### src/rtl/uart_rx_8n1.sv
// 8N1 UART receiver: two-flop synchroniser, mid-bit sampling FSM and a
// valid/ack holding register with sticky framing and overrun flags.
module uart_rx_8n1 #(
  parameter int unsigned BAUD_DIV = 434,
  parameter int unsigned CNT_W    = 16
) (
  input  logic       clk,
  input  logic       reset,
  input  logic       rxd,
  output logic [7:0] rx_data,
  output logic       rx_valid,
  input  logic       rx_ack,
  output logic       frame_err,
  output logic       overrun,
  input  logic       err_clr,
  output logic       busy
);

  typedef enum logic [2:0] {
    IDLE,
    START,
    DATA,
    STOP,
    WAIT_HIGH
  } state_t;

  localparam logic [CNT_W-1:0] HALF_LAST = CNT_W'(BAUD_DIV / 2 - 1);
  localparam logic [CNT_W-1:0] BIT_LAST  = CNT_W'(BAUD_DIV - 1);
  localparam logic [CNT_W-1:0] CNT_ONE   = CNT_W'(1);

  state_t           state_q, state_d;
  logic [CNT_W-1:0] cnt_q, cnt_d;
  logic [2:0]       idx_q, idx_d;
  logic [7:0]       shreg_q, shreg_d;
  logic [7:0]       data_q, data_d;
  logic             valid_q, valid_d;
  logic             ferr_q, ferr_d;
  logic             ovr_q, ovr_d;
  logic             sync1_q, rxs_q;
  logic             done, stop_bad;

  always_ff @(posedge clk) begin
    if (reset) begin
      sync1_q <= 1'b1;
      rxs_q   <= 1'b1;
      state_q <= IDLE;
      cnt_q   <= '0;
      idx_q   <= '0;
      shreg_q <= '0;
      data_q  <= '0;
      valid_q <= 1'b0;
      ferr_q  <= 1'b0;
      ovr_q   <= 1'b0;
    end else begin
      sync1_q <= rxd;
      rxs_q   <= sync1_q;
      state_q <= state_d;
      cnt_q   <= cnt_d;
      idx_q   <= idx_d;
      shreg_q <= shreg_d;
      data_q  <= data_d;
      valid_q <= valid_d;
      ferr_q  <= ferr_d;
      ovr_q   <= ovr_d;
    end
  end

  always_comb begin
    state_d  = state_q;
    cnt_d    = cnt_q;
    idx_d    = idx_q;
    shreg_d  = shreg_q;
    done     = 1'b0;
    stop_bad = 1'b0;

    case (state_q)
      IDLE: begin
        if (!rxs_q) begin
          state_d = START;
          cnt_d   = '0;
        end
      end
      START: begin
        // A start bit that is high again at its midpoint is a glitch.
        if (cnt_q == HALF_LAST) begin
          cnt_d = '0;
          if (!rxs_q) begin
            state_d = DATA;
            idx_d   = '0;
          end else begin
            state_d = IDLE;
          end
        end else begin
          cnt_d = cnt_q + CNT_ONE;
        end
      end
      DATA: begin
        if (cnt_q == BIT_LAST) begin
          shreg_d[idx_q] = rxs_q;
          cnt_d          = '0;
          idx_d          = idx_q + 3'd1;
          if (idx_q == 3'd7) begin
            state_d = STOP;
          end
        end else begin
          cnt_d = cnt_q + CNT_ONE;
        end
      end
      STOP: begin
        if (cnt_q == BIT_LAST) begin
          cnt_d    = '0;
          done     = 1'b1;
          stop_bad = !rxs_q;
          state_d  = rxs_q ? IDLE : WAIT_HIGH;
        end else begin
          cnt_d = cnt_q + CNT_ONE;
        end
      end
      WAIT_HIGH: begin
        if (rxs_q) begin
          state_d = IDLE;
        end
      end
      default: state_d = IDLE;
    endcase
  end

  // Completion takes priority over ack and err_clr so a new byte or error is never lost.
  always_comb begin
    data_d  = data_q;
    valid_d = valid_q;
    ferr_d  = ferr_q;
    ovr_d   = ovr_q;

    if (rx_ack) begin
      valid_d = 1'b0;
    end
    if (err_clr) begin
      ferr_d = 1'b0;
      ovr_d  = 1'b0;
    end
    if (done) begin
      data_d  = shreg_q;
      valid_d = 1'b1;
      if (stop_bad) begin
        ferr_d = 1'b1;
      end
      if (valid_q && !rx_ack) begin
        ovr_d = 1'b1;
      end
    end
  end

  assign rx_data   = data_q;
  assign rx_valid  = valid_q;
  assign frame_err = ferr_q;
  assign overrun   = ovr_q;
  assign busy      = (state_q != IDLE);

endmodule

### config.mk
export PLATFORM = ihp-sg13g2
export DESIGN_NAME = uart_rx_8n1
export DESIGN_NICKNAME = d
export VERILOG_FILES = /design/src/rtl/uart_rx_8n1.sv
export SDC_FILE = /design/constraint.sdc
export NUM_CORES = 1
export LEC_CHECK = 0
export BUFFER_PORTS_ARGS = -buffer_cell sg13g2_buf_2
export CAP_MARGIN = 5
export CORE_MARGIN = 25
export CORE_UTILIZATION = 60
export CTS_CLUSTER_DIAMETER = 200
export CTS_CLUSTER_SIZE = 6
export DETAILED_ROUTE_END_ITERATION = 10
export PLACE_DENSITY_LB_ADDON = 0.08
export RECOVER_POWER = 25
export SYNTH_ARGS = -nofsm -noshare
export SYNTH_HDL_FRONTEND = slang
export SYNTH_SLANG_ARGS = --single-unit
### constraint.sdc
create_clock -name clk -period 1.4 [get_ports clk]
set_clock_uncertainty 0.15 [all_clocks]
set_input_delay 0.21 -clock clk [delete_from_list [all_inputs] [get_ports clk]]
set_output_delay 0.21 -clock clk [all_outputs]
set_load 0.02 [all_outputs]
### ihp-sg13g2_excerpts/config.mk
# Excerpt of ihp-sg13g2/config.mk
# A value set with ?= is a default, which the design's own settings replace.
export DONT_USE_CELLS += \
sg13g2_lgcp_1 \
sg13g2_sighold \
sg13g2_slgcp_1 \
sg13g2_dfrbp_2
export IO_PLACER_V ?= Metal2
export IO_PLACER_H ?= Metal3
export MIN_ROUTING_LAYER    ?= Metal2
export MAX_ROUTING_LAYER    ?= Metal5
### ihp-sg13g2_excerpts/tech.lef
# Excerpt of ihp-sg13g2/lef/sg13g2_tech.lef
LAYER Metal2
  TYPE ROUTING ;
  DIRECTION VERTICAL ;
  PITCH 0.48 ;
  WIDTH 0.20 ;
END Metal2
LAYER Metal3
  TYPE ROUTING ;
  DIRECTION HORIZONTAL ;
  PITCH 0.42 ;
  WIDTH 0.20 ;
END Metal3
LAYER Metal4
  TYPE ROUTING ;
  DIRECTION VERTICAL ;
  PITCH 0.48 ;
  WIDTH 0.20 ;
END Metal4
LAYER Metal5
  TYPE ROUTING ;
  DIRECTION HORIZONTAL ;
  PITCH 0.42 ;
  WIDTH 0.20 ;
END Metal5
# Excerpt of ihp-sg13g2/lef/sg13g2_stdcell.lef
SITE CoreSite
  CLASS CORE ;
  SIZE 0.48 BY 3.78 ;
END CoreSite
### ihp-sg13g2_excerpts/setRC.tcl
# Excerpt of ihp-sg13g2/setRC.tcl
# kohm/um and pF/um, for estimates until the routed wires are extracted.
set_layer_rc -layer Metal2 -resistance 2.53519E-03 -capacitance 1.69121E-04
set_layer_rc -layer Metal3 -resistance 1.54329E-03 -capacitance 1.82832E-04
set_layer_rc -layer Metal4 -resistance 6.31424E-04 -capacitance 1.66454E-04
set_layer_rc -layer Metal5 -resistance 6.84051E-04 -capacitance 8.57431E-05
set_wire_rc -signal -resistance 2.07259E-03 -capacitance 1.73072E-04
set_wire_rc -clock -resistance 2.48603E-03 -capacitance 1.44812E-04
### ihp-sg13g2_excerpts/cells.lib
/* Excerpt of the cell library that the flow read, with its values unchanged. It holds, for a
   selection of cell families, the type with the most total area after synthesis of run 1. It also
   covers part of the worst setup path after synthesis of run 1. Delay tables are given for some
   arcs of that path, cut to the rows and columns near its slews and loads. Everything else is left
   out. */
/* ihp-sg13g2/lib/sg13g2_stdcell_typ_1p20V_25C.lib */
library (sg13g2_stdcell_typ_1p20V_25C) {
  delay_model : table_lookup;
  capacitive_load_unit (1,pf);
  leakage_power_unit : "1pW";
  time_unit : "1ns";
  voltage_unit : "1V";
  input_threshold_pct_fall : 50;
  input_threshold_pct_rise : 50;
  nom_temperature : 25;
  nom_voltage : 1.2;
  output_threshold_pct_fall : 50;
  output_threshold_pct_rise : 50;
  slew_lower_threshold_pct_fall : 20;
  slew_lower_threshold_pct_rise : 20;
  slew_upper_threshold_pct_fall : 80;
  slew_upper_threshold_pct_rise : 80;
  operating_conditions (sg13g2_stdcell_typ_1p20V_25C) {
    process : 1;
    temperature : 25;
    voltage : 1.2;
  }
  lu_table_template (TIMING_DELAY_7x7ds1) {
    variable_1 : input_net_transition;
    variable_2 : total_output_net_capacitance;
  }
  cell (sg13g2_a21oi_1) {
    area : 9.072;
    cell_leakage_power : 114.477;
    pin (Y) {
      direction : "output";
      function : "!((A1*A2)+B1)";
    }
    pin (A1) {
      direction : "input";
      capacitance : 0.00301392;
      rise_capacitance : 0.00298592;
      fall_capacitance : 0.00304192;
    }
    pin (A2) {
      direction : "input";
      capacitance : 0.00304949;
      rise_capacitance : 0.00309582;
      fall_capacitance : 0.00300316;
    }
    pin (B1) {
      direction : "input";
      capacitance : 0.00287829;
      rise_capacitance : 0.0029488;
      fall_capacitance : 0.00280779;
    }
  }
  cell (sg13g2_a21oi_2) {
    area : 14.5152;
    pin (Y) {
      direction : "output";
      function : "!((A1*A2)+B1)";
      timing () {
        related_pin : "A1";
        timing_sense : negative_unate;
        timing_type : combinational;
        cell_rise (TIMING_DELAY_7x7ds1) {
          index_1 ("0.0186, 0.0966");
          index_2 ("0.001, 0.0468, 0.078");
          values ( \
            "0.0426892, 0.17852, 0.269002", \
            "0.0672979, 0.210893, 0.301835" \
          );
        }
      }
    }
    pin (A1) {
      direction : "input";
      capacitance : 0.00581304;
      rise_capacitance : 0.00575811;
      fall_capacitance : 0.00586796;
    }
    pin (A2) {
      direction : "input";
      capacitance : 0.00608028;
      rise_capacitance : 0.00617136;
      fall_capacitance : 0.0059892;
    }
    pin (B1) {
      direction : "input";
      capacitance : 0.00564011;
      rise_capacitance : 0.00578165;
      fall_capacitance : 0.00549856;
    }
  }
  cell (sg13g2_dfrbpq_1) {
    area : 48.9888;
    cell_leakage_power : 510.516;
    pin (Q) {
      direction : "output";
      function : "IQ";
      timing () {
        related_pin : "CLK";
        timing_sense : non_unate;
        timing_type : rising_edge;
        cell_fall (TIMING_DELAY_7x7ds1) {
          index_1 ("0.0186, 0.0966, 0.174");
          index_2 ("0.001, 0.0234, 0.039");
          values ( \
            "0.154285, 0.209118, 0.243731", \
            "0.191894, 0.246853, 0.281603", \
            "0.217177, 0.272107, 0.306819" \
          );
        }
      }
    }
    pin (CLK) {
      direction : "input";
      capacitance : 0.00276968;
      rise_capacitance : 0.00296935;
      fall_capacitance : 0.00253673;
    }
    pin (D) {
      direction : "input";
      capacitance : 0.00141962;
      rise_capacitance : 0.00140953;
      fall_capacitance : 0.00142972;
    }
    pin (RESET_B) {
      direction : "input";
      capacitance : 0.00508666;
      rise_capacitance : 0.00509659;
      fall_capacitance : 0.00507838;
    }
    ff (IQ,IQN) {
      clear : "RESET_B'";
      clocked_on : "CLK";
      next_state : "D";
    }
  }
  cell (sg13g2_nand2_1) {
    area : 7.2576;
    cell_leakage_power : 81.2456;
    pin (Y) {
      direction : "output";
      function : "!(A*B)";
    }
    pin (A) {
      direction : "input";
      capacitance : 0.00288593;
      rise_capacitance : 0.00292764;
      fall_capacitance : 0.00284422;
    }
    pin (B) {
      direction : "input";
      capacitance : 0.00297812;
      rise_capacitance : 0.00309603;
      fall_capacitance : 0.0028602;
    }
  }
  cell (sg13g2_nor2_1) {
    area : 7.2576;
    cell_leakage_power : 82.9235;
    pin (Y) {
      direction : "output";
      function : "!(A+B)";
    }
    pin (A) {
      direction : "input";
      capacitance : 0.00304068;
      rise_capacitance : 0.00301218;
      fall_capacitance : 0.00306918;
    }
    pin (B) {
      direction : "input";
      capacitance : 0.00291906;
      rise_capacitance : 0.00299277;
      fall_capacitance : 0.00284534;
    }
  }
  cell (sg13g2_nor4_2) {
    area : 21.7728;
    pin (Y) {
      direction : "output";
      function : "!(A+B+C+D)";
      timing () {
        related_pin : "A";
        timing_sense : negative_unate;
        timing_type : combinational;
        cell_rise (TIMING_DELAY_7x7ds1) {
          index_1 ("0.0186, 0.0966");
          index_2 ("0.001, 0.0468, 0.078");
          values ( \
            "0.111204, 0.386114, 0.570494", \
            "0.13666, 0.41212, 0.597162" \
          );
        }
      }
    }
    pin (A) {
      direction : "input";
      capacitance : 0.00575888;
      rise_capacitance : 0.00569235;
      fall_capacitance : 0.0058254;
    }
    pin (B) {
      direction : "input";
      capacitance : 0.00571716;
      rise_capacitance : 0.00569981;
      fall_capacitance : 0.0057345;
    }
    pin (C) {
      direction : "input";
      capacitance : 0.00567206;
      rise_capacitance : 0.00570015;
      fall_capacitance : 0.00564397;
    }
    pin (D) {
      direction : "input";
      capacitance : 0.00553397;
      rise_capacitance : 0.00571868;
      fall_capacitance : 0.00534926;
    }
  }
  cell (sg13g2_or4_1) {
    area : 14.5152;
    pin (X) {
      direction : "output";
      function : "(A+B+C+D)";
      timing () {
        related_pin : "A";
        timing_sense : positive_unate;
        timing_type : combinational;
        cell_fall (TIMING_DELAY_7x7ds1) {
          index_1 ("0.0186, 0.0966");
          index_2 ("0.001, 0.0234, 0.039");
          values ( \
            "0.186325, 0.273292, 0.314355", \
            "0.21251, 0.299456, 0.341238" \
          );
        }
      }
    }
    pin (A) {
      direction : "input";
      capacitance : 0.00258785;
      rise_capacitance : 0.00260102;
      fall_capacitance : 0.00257468;
    }
    pin (B) {
      direction : "input";
      capacitance : 0.00249715;
      rise_capacitance : 0.00253225;
      fall_capacitance : 0.00246206;
    }
    pin (C) {
      direction : "input";
      capacitance : 0.00246439;
      rise_capacitance : 0.00251537;
      fall_capacitance : 0.00241342;
    }
    pin (D) {
      direction : "input";
      capacitance : 0.00238229;
      rise_capacitance : 0.00248657;
      fall_capacitance : 0.00227801;
    }
  }
  cell (sg13g2_xor2_1) {
    area : 14.5152;
    cell_leakage_power : 184.817;
    pin (X) {
      direction : "output";
      function : "(A^B)";
    }
    pin (A) {
      direction : "input";
      capacitance : 0.00574527;
      rise_capacitance : 0.00581365;
      fall_capacitance : 0.00567688;
    }
    pin (B) {
      direction : "input";
      capacitance : 0.00513561;
      rise_capacitance : 0.00521677;
      fall_capacitance : 0.00505445;
    }
  }
}
# Use of the excerpt's cells after synthesis of run 1
[synth_cell_usage]
columns = ["cell", "n", "area_um2"]
rows = [
  ["dfrbpq_1", 43, 2106.5],
  ["nand2_1", 32, 232.2],
  ["a21oi_1", 19, 172.4],
  ["nor2_1", 22, 159.7],
  ["xor2_1", 10, 145.2],
  ["nor4_2", 2, 43.5],
  ["a21oi_2", 2, 29.0],
  ["or4_1", 1, 14.5],
  ["types not in the excerpt (24)", 135, 1391.5],
  ["all cells", 266, 4294.5],
]

# Cell delays on the worst setup path before layout of run 1
# No wires, ideal clock.
[synth_path_start]
path_type = "register to register"
launch_clk_at_ns = 0.0000
[synth_arcs]
columns = ["cell", "arc", "edges", "input_transition_ns", "fanout", "output_load_pF", "arc_delay_ns", "out_arrival_ns"]
rows = [
  ["dfrbpq_1", "CLK to Q", "rise to fall", 0.0000, 5, 0.0170, 0.1844, 0.1844],
  ["or4_1", "A to X", "fall to fall", 0.0602, 3, 0.0145, 0.2526, 0.4370],
  ["nor4_2", "A to Y", "fall to rise", 0.0787, 3, 0.0117, 0.1952, 0.6321],
  ["a21oi_2", "A1 to Y", "rise to fall", 0.1626, 8, 0.0309, 0.1624, 0.7945],
  ["or2_1", "A to X", "fall to fall", 0.1267, 1, 0.0059, 0.1444, 0.9390],
  ["a21oi_2", "A1 to Y", "fall to rise", 0.0377, 1, 0.0014, 0.0500, 0.9889],
]
[synth_path_end]
arrival_time_ns = 0.9889
t_required_ns = 1.1256
path_slack_ns = 0.1367

==> flow_summary.toml, run 1 <==
[floorplanning]
start_util_pct = 64.41
n_tap_cell = 0
die_area_um2 = 18120
num_io_pins = 17
die_h_um = 134.6
core_area_um2 = 6668
rows = 21
chipWidth_um = 134.6

[critical_path]
cp-endpoint = "cnt_q[0]"
critPathLaunchType = "register"
end_kind = "register"
reg2reg_depth = 5
rrSetupSlack_ns = 0.05
arrival_ns = 1.31
r2r-start = "cnt_q[12]"
worstPathMaxFanout = 8
required_ns = 1.36
path_class = "register to register"
crit_start = "cnt_q[12]"
reg2reg_to = "cnt_q[0]"

[synthesis]
synth_area_um2 = 4295
avgSynthCellArea_um2 = 16.15
yosys.area.top_type = "dfrbpq_1"
synth_xor_area_share_pct = 3.718
synth_mux_area_share_pct = 2.112
ys_types = 32
synth_compound_area_share_pct = 8.700
synth_flop_cell = "dfrbpq_1"
yosys-top-cells-area = "dfrbpq_1 (49%), nand2_1 (5.4%), nand3_1 (5.1%)"
synth_comb_area_leader = "simple AND/OR/NAND/NOR gates"
synth_top_area_share_pct = 49.05
syn_inst = 266
synth-simple-area-share_pct = 32.45
synth.yosys.warnings = 1
synth_seq_area_share_pct = 49.05
synth-seq-cells = 43

[place]
place_inst = 345
port_buffers = 16
place_congestion = 0.4886
dp_hpwl_mm = 6.117

[routing]
antenna_left = 0
wl_metal4_um = 286
wirelength_mm = 7.953
drt-initial-drc-count = 132
viasPerCell = 5.712
top_layer = "Metal4"
dr.pass1.iters = 4
wl_per_cell_um = 21.61
wl_metal2_mm = 3.892
drc = 0
metal3_length_mm = 3.774
vias = 2102

[layout]
stdcell_count = 368
mostFrequentLayoutCell = "buf_1"
diodes = 0
utilization_pct = 77.44
nets = 370
layout_common_cells = "buf_1 (46), tiehi (43), dfrbpq_1 (40), nand2_1 (32), nand3_1 (24)"
drive_gt1_share_pct = 10.87
syn2layout_area_growth_pct = 20.24

[sta]
rsz0062_at_grt = "true"
finalSetupTns_ns = 0
max_slew.worst_pin.slew_ns = 0.3185
slew_headroom_pct = 87.30
post-route-period-util_pct = 96.46
finalHoldViolations = 0
drv_fanout = 0
hold_ws_ns = 0.05014
slew_viol_final = 0
period_needed_ns = 1.350
setup_viol = 0
max_clock_freq_mhz = 740.5

[pwr]
powerDensity_nw_per_um2 = 443.4
ir_drop_mv = 5.366
leakage_nw = 116.0

[flow_run]
drv_cap = 0

[clock_tree]
cts_tree = "built"
clk_pin_slew_worst_paths_ns = 0.05
htree_levels = 3
clk_latency_ns = 0.23
cts_sinks = 43
clock-root-buffer = "buf_4"
clockBufferDepth = 2
cts_made_buffers = 9

[grt]
grt_pass1_vias = 2165
overflow = 0
grt_usage_pct = 6.271
grt_first_pass_wirelength_mm = 12.56
antenna_found_initial = 0
grt_max_degree = 9

[worst_hold_path]
hp-class = "input pin to register"
worst_hold_path.num_cells = 3

[run_status]
status = "completed"
==> metrics by stage <==
step	setup slack [ns]	area [um^2]	power, W
floorplan	0.1367	4600	0.001743
detailed placement	0.001598	4906	0.001770
global placement	0.02248	4906	0.001769
finish	0.04952	5164	0.002289
global route	-0.01677	5164	0.002364
CTS	0.02630	5097	0.002297
==> critical path: stages (launching register included) <==
cell	delay, ns
dfrbpq_2	0.20
or4_1	0.27
nor4_2	0.18
a21oi_2	0.20
o21ai_1	0.14
a21oi_1	0.08
==> routing by layer <==
metal,up-vias,GRT usage (%)
Metal2,945,14.88
Metal3,42,10.65
Metal1,1115,-
Metal4,0,0
Metal5,-,0
==> cells by family (layout without fill, tap and decap cells) <==
logic type,Yosys count,count (layout)
xor gates and xnor gates,11,11
buffers and inverters,18,78
AOI/OAI and AO/OA,37,37
muxes,5,5
other,1,43
and+or+nand+nor,151,151
DFF,43,43
==> area by class of cell <==
class | instances | area (um^2)
clock inverters | 5 | 27.22
clock buffers | 9 | 130.6
tie cells | 43 | 312.1
multi-input cells | 204 | 2048
flip-flops and latches | 43 | 2112
inverters | 6 | 32.66
repair buffers | 58 | 500.8
fillers | 308 | 1504
==> registers in the layout, summed over array words and instances (netlist names) <==
signal / count
sync1_q: 1
frame_err: 1
cnt_q: 16
overrun: 1
state_q: 3
idx_q: 3
rx_data: 8
rxs_q: 1
shreg_q: 8
rx_valid: 1
==> power by group <==
group / internal, W / switching (W)
clock: 0.000247 / 0.000286
sequential: 0.00166 / 0.00000324
combinational: 0.0000279 / 0.0000675
==> repair_timing <==
action / 4_1_cts / 5_1_grt
hold endpoints to repair: 2 / 0
pin swaps: 3 / 6
endpoints found under the setup margin: 5 / 33
setup buffers: 0 / 7
hold buffers: 2 / 0
gates resized for setup: 0 / 10
==> worst min-delay path by stage <==
stage / start / end / slack (ns)
2_1_floorplan: sync1_q / rxs_q / 0.12
3_3_place_gp: sync1_q / rxs_q / 0.12
3_5_place_dp: sync1_q / rxs_q / 0.13
4_1_cts: err_clr / frame_err / 0.04
5_1_grt: err_clr / frame_err / 0.03
6_report: rx_ack / rx_valid / 0.05
==> Yosys cell counts, types with 3 or more instances <==
cell type  instances
buf_2              3
nand2b_1          17
o21ai_1            7
mux2_1             5
nand2_1           32
and3_1             3
nor4_1             6
buf_4              3
or2_1              6
buf_1              5
a21oi_1           19
and2_1             5
xor2_1            10
nand3_1           24
a22oi_1            4
nand4_1            7
nor2_1            22
inv_1              6
nor3_1            13
dfrbpq_1          43
a21o_1             4
nor3_2             6
nor2b_1            4
Note: power is estimated with default switching activity, not from simulation.
==> run 2, diff against run 1 <==
Settings changed: ABC_AREA set to 1, BUFFER_PORTS_ARGS -buffer_cell sg13g2_buf_2 to unset, DONT_BUFFER_PORTS set to 1.
==> run 2 against run 1 <==
Compared with the run above: sequential share of layout area rose by 0.97 points; combinational power rose by 90%; final cell count rose by 4.6%; sequential power barely moved; critical endpoint is now rx_data[1]; highest routed layer unchanged.
==> flow_summary.toml, run 2 <==
[grt]
overflow = 0
grt_first_pass_wirelength_mm = 11.76
grt_usage_pct = 5.712
grt_max_degree = 20
antenna_found_initial = 0
grt_pass1_vias = 2096

[sta]
finalHoldViolations = 0
setup_viol = 0
max_clock_freq_mhz = 761.7
slew_headroom_pct = 91.59
drv_fanout = 0
post-route-period-util_pct = 93.78
period_needed_ns = 1.313
max_slew.worst_pin.slew_ns = 0.2108
slew_viol_final = 0
rsz0062_at_grt = "true"
setup_ws_ns = 0.08715

[synthesis]
synth.yosys.warnings = 1
yosysMostFrequentCell = "nand2_1"
synthTopCellsByCount = "nand2_1 (50), dfrbpq_1 (43), a21oi_1 (36)"
syn_inst = 304
synth_seq_area_share_pct = 48.07
yosys-top-cells-area = "dfrbpq_1 (48%), nand2_1 (8.3%), a21oi_1 (7.5%)"
ys_types = 28
synth_flop_cell = "dfrbpq_1"
synth-seq-cells = 43
yosys.area.top_type = "dfrbpq_1"
synth_area_um2 = 4382
synth_top_area_share_pct = 48.07
avgSynthCellArea_um2 = 14.41

[floorplanning]
n_tap_cell = 0
die_area_um2 = 18350
chipWidth_um = 135.5
rows = 22
die_h_um = 135.5
start_util_pct = 62.02
num_io_pins = 17
core_area_um2 = 7065

[critical_path]
crit_slowest_cell = "dfrbpq_2"
r2r-start = "cnt_q[7]"
critPathLaunchType = "register"
reg2reg_depth = 9
worstPathMaxFanout = 5
crit_chain = "inv_4 > nor2_2 > nand3_1 > nor2b_2 > nand2_2 > nor2_2 > buf_2 > o21ai_1 > a21oi_1"
rrSetupSlack_ns = 0.09
reg2reg_to = "rx_data[1]"
path_class = "register to register"
end_kind = "register"
arrival_ns = 1.26
crit_top_cell = "nor2_2"
crit_buf_inv = 2
cpPeakStageDelay_ns = 0.21
cp_top_family = "simple AND/OR/NAND/NOR gates"
required_ns = 1.35

[worst_hold_path]
worst_hold_path.num_cells = 4
hold_end = "cnt_q[10]"
hp-class = "input pin to register"
hp-start = "reset"

[routing]
antenna_left = 0
drc = 0
dr.pass1.iters = 4
wirelength_mm = 7.366
drt-initial-drc-count = 116
viasPerCell = 5.491
wl_per_cell_um = 19.13
vias = 2114

[flow_run]
drv_cap = 0

[layout]
layout_common_cells = "nand2_1 (50), tiehi (43), inv_1 (37), a21oi_1 (36), dfrbpq_1 (32)"
regMostFlops = "cnt_q"
largest_reg_flops = 16
nets = 387
stdcell_area_um2 = 5079
n_fill_cell = 350
stdcell_count = 385
utilization_pct = 71.88
diodes = 0
drive_gt1_share_pct = 16.62
mostFrequentLayoutCell = "nand2_1"
syn2layout_area_growth_pct = 15.90

[place]
dp_hpwl_mm = 5.290
place_ws_ns = 0.05155
place_area_um2 = 4745
place_inst = 357
port_buffers = 0
place_congestion = 0.4952

[clock_tree]
htree_levels = 3
cts_tree = "built"
cts_sinks = 43
clockBufferDepth = 2
clk_pin_slew_worst_paths_ns = 0.05
cts_made_buffers = 9
clock-root-buffer = "buf_4"
clk_latency_ns = 0.24

[pwr]
leakage_nw = 143.1
ir_drop_mv = 3.135
powerDensity_nw_per_um2 = 470.4

[run_status]
status = "completed"
[run 2: what timing repair did]
action                                  4_1_cts  5_1_grt
setup buffers                                 1        6
pin swaps                                     1        3
endpoints found under the setup margin        1       24
endpoints found under the hold margin        20        0
hold buffers                                  4        0
resized for setup                             0       17
[run 2: worst reg2reg max path: cells and delay by family (launching register included)]
family	cells	stage delay [ns]
buf+inv	2	0.16
compound gates	2	0.17
simple gates	5	0.48
flops	1	0.21
[run 2: worst max path at each step]
stage                          start         end  slack (ns)  depth (start not counted)
after floorplan           state_q[2]    cnt_q[9]        0.18                          9
after global placement      cnt_q[7]  rx_data[7]        0.07                          9
after detailed placement    cnt_q[7]  rx_data[4]        0.05                          9
after CTS                   cnt_q[7]  rx_data[1]        0.04                          9
after global routing        cnt_q[7]  rx_data[1]       -0.01                          9
final                       cnt_q[7]  rx_data[1]        0.09                          9
[run 2: report_power, final]
part	switching, W	total [W]	internal [W]
sequential	0.0000103	0.00168	0.00167
clock	0.000280	0.000527	0.000247
combinational	0.000127	0.000181	0.0000540
[run 2: final cells by class]
type | count | area [um^2] | area share (%)
Clock inverter | 5 | 27.22 | 0.5359
Tie cell | 43 | 312.1 | 6.145
Inverter | 42 | 264.9 | 5.216
Sequential cell | 43 | 2126 | 41.87
Timing Repair Buffer | 31 | 290.3 | 5.716
Multi-Input combinational cell | 212 | 1927 | 37.94
Clock buffer | 9 | 130.6 | 2.572
[run 2: routing by layer]
metal / vias up / routed length [um] / GRT usage [%]
Metal5: - / 0 / 0
Metal1: 1148 / - / -
Metal4: 0 / 165 / 0.1285
Metal2: 940 / 3736 / 13.01
Metal3: 26 / 3464 / 10.02
[run 2: cell families (layout without fill, tap and decap cells)]
group / after synthesis / in the layout / synth area share (%)
AOI/OAI and AO/OA: 55 / 55 / 11.72
xor gates and xnor gates: 1 / 1 / 0.3313
buffers and inverters: 48 / 87 / 7.950
DFF: 43 / 43 / 48.07
other: 1 / 43 / 0.1656
and+or+nand+nor: 156 / 156 / 31.76
[run 2: per-stage QoR]
step / TNS [ns] / hold WS (ns) / total power [W]
2_1_floorplan: 0 / 0.1026 / 0.001826
3_3_place_gp: 0 / 0.1102 / 0.001858
3_5_place_dp: 0 / 0.1132 / 0.001858
4_1_cts: 0 / 0.07156 / 0.002397
5_1_grt: -0.03372 / 0.06771 / 0.002471
6_report: 0 / 0.06595 / 0.002389
